--- config.mk ---
export PLATFORM = asap7
export DESIGN_NAME = sram
export DESIGN_NICKNAME = d
export VERILOG_FILES = /design/src/rtl/sram_pkg.sv /design/src/rtl/sram_array.sv /design/src/rtl/sram.sv
export SDC_FILE = /design/constraint.sdc
export NUM_CORES = 2
export LEC_CHECK = 0
export BUFFER_PORTS_ARGS = -buffer_cell BUFx2_ASAP7_75t_R
export CAP_MARGIN = 20
export CELL_PAD_IN_SITES_DETAIL_PLACEMENT = 1
export CELL_PAD_IN_SITES_GLOBAL_PLACEMENT = 2
export CORE_MARGIN = 1.2
export CORE_UTILIZATION = 34
export CORNER = TC
export CTS_CLUSTER_DIAMETER = 5
export CTS_CLUSTER_SIZE = 14
export DETAILED_ROUTE_END_ITERATION = 10
export PLACE_DENSITY_LB_ADDON = 0.08
export RECOVER_POWER = 100
export SETUP_SLACK_MARGIN = 30.0
export SYNTH_ARGS = -nofsm -noshare
export SYNTH_HDL_FRONTEND = slang
export SYNTH_SLANG_ARGS = --single-unit
export TNS_END_PERCENT = 5
--- constraint.sdc ---
# times in ps, capacitances in fF
create_clock -name Clock -period 900 [get_ports Clock]
set_input_delay 180 -clock Clock [delete_from_list [all_inputs] [get_ports Clock]]
set_output_delay 180 -clock Clock [all_outputs]
set_load 2 [all_outputs]
--- src/rtl/sram_pkg.sv ---
// Shared sizing constants and word type for the 256x8 scratch RAM.
package sram_pkg;

   localparam int unsigned SRAM_DATA_WIDTH = 8;
   localparam int unsigned SRAM_ADDR_WIDTH = 8;
   localparam int unsigned SRAM_DEPTH      = 2 ** SRAM_ADDR_WIDTH;

   typedef logic [SRAM_DATA_WIDTH-1:0] word_t;

endpackage : sram_pkg

--- src/rtl/sram_array.sv ---
// Bare storage: synchronous write port, combinational read port.
// There is no reset; contents survive the block reset.
module sram_array
   import sram_pkg::*;
#(
   parameter int unsigned DATA_WIDTH = SRAM_DATA_WIDTH,
   parameter int unsigned ADDR_WIDTH = SRAM_ADDR_WIDTH,
   parameter int unsigned DEPTH      = SRAM_DEPTH
) (
   input  logic                  clk,
   input  logic                  wr_en,
   input  logic [ADDR_WIDTH-1:0] addr,
   input  logic [DATA_WIDTH-1:0] wr_data,
   output logic [DATA_WIDTH-1:0] rd_data_c
);

   logic [DATA_WIDTH-1:0] mem_q [DEPTH];

   always_ff @(posedge clk) begin
      if (wr_en) begin
         mem_q[addr] <= wr_data;
      end
   end

   assign rd_data_c = mem_q[addr];

endmodule : sram_array

--- src/rtl/sram.sv ---
// Single-port synchronous RAM: enable decode plus a resettable read register.
// A write wins over a simultaneous read; the read register then holds.
module sram
   import sram_pkg::*;
#(
   parameter int unsigned DATA_WIDTH = SRAM_DATA_WIDTH,
   parameter int unsigned ADDR_WIDTH = SRAM_ADDR_WIDTH,
   parameter int unsigned DEPTH      = 2 ** ADDR_WIDTH
) (
   input  logic                  Clock,
   input  logic                  Reset_n,
   input  logic [DATA_WIDTH-1:0] dataIn,
   output logic [DATA_WIDTH-1:0] dataOut,
   input  logic [ADDR_WIDTH-1:0] Addr,
   input  logic                  ChipSelect,
   input  logic                  WriteEnable,
   input  logic                  ReadEnable
);

   logic                  wr_en_c;
   logic                  rd_en_c;
   logic [DATA_WIDTH-1:0] rd_data_c;
   logic [DATA_WIDTH-1:0] dout_d;
   logic [DATA_WIDTH-1:0] dout_q;

   // Reset_n gates the write so an edge seen while in reset never commits.
   always_comb begin
      wr_en_c = 1'b0;
      rd_en_c = 1'b0;
      if (Reset_n && ChipSelect) begin
         wr_en_c = WriteEnable;
         rd_en_c = ReadEnable && !WriteEnable;
      end
   end

   sram_array #(
      .DATA_WIDTH (DATA_WIDTH),
      .ADDR_WIDTH (ADDR_WIDTH),
      .DEPTH      (DEPTH)
   ) u_array (
      .clk       (Clock),
      .wr_en     (wr_en_c),
      .addr      (Addr),
      .wr_data   (dataIn),
      .rd_data_c (rd_data_c)
   );

   always_comb begin
      dout_d = dout_q;
      if (rd_en_c) begin
         dout_d = rd_data_c;
      end
   end

   always_ff @(posedge Clock or negedge Reset_n) begin
      if (!Reset_n) begin
         dout_q <= '0;
      end else begin
         dout_q <= dout_d;
      end
   end

   assign dataOut = dout_q;

endmodule : sram

==> results.md <==
- Crit path required time: 1020 ps
- Comb power frac: 0.049
- Status: finished with violations
- Die extent in y: between 60 and 70 um
- Reg-to-Reg End: dataOut[2]
- Post_cts resized: 0
- Crit path kind: in -> reg
- Worst Setup SP: Addr[0]
- Pwr Density: 6800 nW/um^2
- Syn_area_per_cell: between 0.1 and 0.15 sq um
- CTS buffer count: around 420
- Initial Util: 0.342
- RSZ-0062 raised after global routing: false
- Storage element area: 600 sq um
- Fill cells: 22,500
- Clock sinks: between 2,000 and 2,500
- Actual slew at the worst max-slew pin: around 330 ps
- First-pass GRT wire length: ~58 mm
- Total track usage: 0.108
- Simple-gate share of the synthesized area: 0.241
- P_sw: between 2 and 2.5 mW
- Seq/Total Area, Yosys: 0.431
- Clock latency on the worst-skew pair: 141 ps
- Antenna violation net count after detailed routing: 0
- Synth warn: 1
- CP Launch Type: primary input
- Routed vias: roughly 97,000
- Vias in the first global route: approximately 87,000
- CP Data Arrival Time: 837 ps
- Critical-path cell list: BUFx8 > INVx11 > BUFx2 > OA211x2 > OR3x1 > AND3x1 > OA21x2 > OR4x1 > OR3x1 > AO221x1
- Most frequent CP cell: OR3x1
- Overall Power: ~11 mW
- R2R depth: 8
- DR DRC count: 0
- Clock slew at the register clock pins of the worst setup and hold paths: 11 ps
- P&R area growth vs syn: 13.8%
- Final hold violation count: 0
- Clock power share: 0.680
- Placer Congestion: about 0.56
- Mapped Cells: around 11,000
- WL per Instance: roughly 3.5 um
- Layout Nets: roughly 11,000
- CP Depth: 10
- CTS tree: done
- Final Skew: approximately 16 ps
- Compound-cell area share of the yosys netlist: 0.236
- PortBufs: 28
- Buf/Inv on CP: 3
- Cts hold-fix bufs: 0
- Min-Delay Path Class: in -> async
- Crit path time final: slightly above 700 ps
- Critical path's slowest cell: BUFx2
- Fmax: between 1000 and 1500 MHz
- Fraction of power spent switching nets: 0.192
- Main combinational cell family by area after synthesis: simple AND/OR/NAND/NOR gates
- Synth cell types: 32
- GR Overflow Total: 0
- Dpl hpwl: between 20 and 25 mm
- CP endpoint kind: flip-flop
- RR Startpoint: u_array.mem_q[143][2]
- Setup TNS Final: 0 ps
- Deepest clock path buffer count: 4
- Cell family with most CP delay: buffers and inverters
- Area of the multi-input gates: between 600 and 700 sq um
- Slew Viols, Final: 19
- Worst reg2reg setup slack: approximately 560 ps
- Max Cap Viol: 0
- Adder-Cell Fraction of Synth Area: 0
- DRT Wirelength: about 41 mm
- Via density: between 8 and 9
- LEAKAGE: approximately 1500 nW
- Layout cell share with drive strength beyond 1: 0.204
- Post-CTS Setup Inserts: 0
- Register bit total from synthesis: between 2,000 and 2,500
- CP Capture Point: dataOut[2]
- Reg power frac: 0.270
- XOR/XNOR share of the synthesized area: 0
- H-tree Lvls: 5
- Cell row count: 236
- Synthesized area: roughly 1400 sq um
- Internal power: roughly 8.7 mW
- Total I/O pin count: 29
- DR iter-0 viols: around 2,100
- Failing checks: slew limit
- Core box area: roughly 4100 sq um
- Hold slack: 54.7 ps
- Largest net degree at the start of global routing: 134
- Worst vdd ir: ~0.0043 V
- Max FO, Critical Path: around 130
- Final cycle utilization of the critical path: 0.797
- Antenna fix cells: 0
- CP peak stage delay: about 140 ps
- Die area: roughly 4400 sq um
- CTS root buf: BUFx16f
- Die X: roughly 66 um
- Slew margin rel.: -0.0245
- Drt first pass iters: 6
- Final setup fails: 0
[power by group through the flow]
stage | Combinational [mW] | Sequential, mW | Clock, mW
final | 0.532 | 2.91 | 7.33
after detailed placement | 0.534 | 2.98 | 0
after global routing | 0.559 | 2.92 | 7.52
after global placement | 0.533 | 2.98 | 0
after floorplan | 0.444 | 2.97 | 0
after CTS | 0.536 | 2.91 | 7.38
[cell families after synthesis]
logic type	Yosys count
AOI/OAI and AO/OA	3299
buffers and inverters	2058
DFF	2056
other	1
and+or+nand+nor	3805
[how the worst min path moves through the flow]
stage                     from  cells after the start    endpoint
floorplan           dataOut[7]                      1  dataOut[7]
global placement    dataOut[7]                      1  dataOut[7]
detailed placement  dataOut[7]                      1  dataOut[7]
CTS                    Reset_n                      1  dataOut[2]
global route           Reset_n                      1  dataOut[2]
finish                 Reset_n                      1  dataOut[2]
[cells in the mapped netlist, drive strengths merged]
cell type | n | share of area
NAND2 | 1120 | 0.070
AND4 | 27 | 0.0020
OR3 | 184 | 0.012
AO22 | 4 | 0.00038
AOI22 | 3 | 0.00031
OA21 | 63 | 0.0046
BUF | 1073 | 0.061
AO222 | 4 | 0.00050
AO32 | 2 | 0.00017
OA33 | 158 | 0.017
AO221 | 3 | 0.00031
AND3 | 260 | 0.016
OAI21 | 22 | 0.0018
OR5 | 2 | 0.00017
NOR2 | 2054 | 0.13
DFFHQN | 2048 | 0.43
TIEHI | 1 | 0.000031
DFFASRHQN | 8 | 0.0022
AO33 | 18 | 0.0019
OR2 | 30 | 0.0019
OR4 | 32 | 0.0023
OA211 | 966 | 0.081
AND2 | 96 | 0.0060
AO21 | 2056 | 0.13
INV | 985 | 0.031
[cell usage in the layout (no fill, tap or decap), types with 3 or more instances in the layout]
master,n
NAND2x1,1120
BUFx8,10
OAI21x1,22
AO21x1,2056
BUFx10,63
AO222x2,4
AO22x1,4
INVx5,33
INVx8,4
DFFASRHQNx1,8
INVx6,6
NOR2x1,2054
BUFx16f,33
AND3x1,260
BUFx24,440
BUFx2,77
DFFHQNx1,2048
BUFx3,63
BUFx6f,45
AOI22x1,3
INVx1,983
OA21x2,63
OR3x1,184
AND2x2,96
AO221x1,3
OR4x1,32
OA33x2,158
OR2x2,30
BUFx4f,65
AO33x2,18
OA211x2,966
CKINVDCx12,7
AND4x1,27
TIEHIx1,8
INVx3,75
[through the flow]
stage	util	std cells	area (sq um)	setup WS [ps]
finish	0.389	11800	1590	183
global route	0.389	11800	1590	174
CTS	0.390	11800	1590	320
detailed placement	0.331	11000	1350	163
global placement	0.331	11000	1350	178
floorplan	-	11200	1390	422
[routing by layer]
layer,wire (um),part of all wire,track usage,vias up
M6,4,0.000097,0,0
M4,2640,0.064,0.0239,650
M1,-,-,-,36400
M7,0,0,0,-
M3,19400,0.47,0.217,3806
M5,692,0.017,0.0132,4
M2,18300,0.45,0.269,56500
[registers in the layout, indices dropped and copies added, names as in the netlist]
signal / count
dataOut: 8
u_array.mem_q: 2048
[final cells by class]
| cell class | instances | area share |
|---|---|---|
| clock buffer | 635 | 0.142 |
| sequential | 2056 | 0.379 |
| tie | 8 | 0.000221 |
| inverter | 985 | 0.0273 |
| multi-input combinational | 7104 | 0.418 |
| tap | 710 | 0.0131 |
| timing repair buffer | 161 | 0.0113 |
| clock inverter | 130 | 0.00936 |
Power figures use the tool's default switching activity.
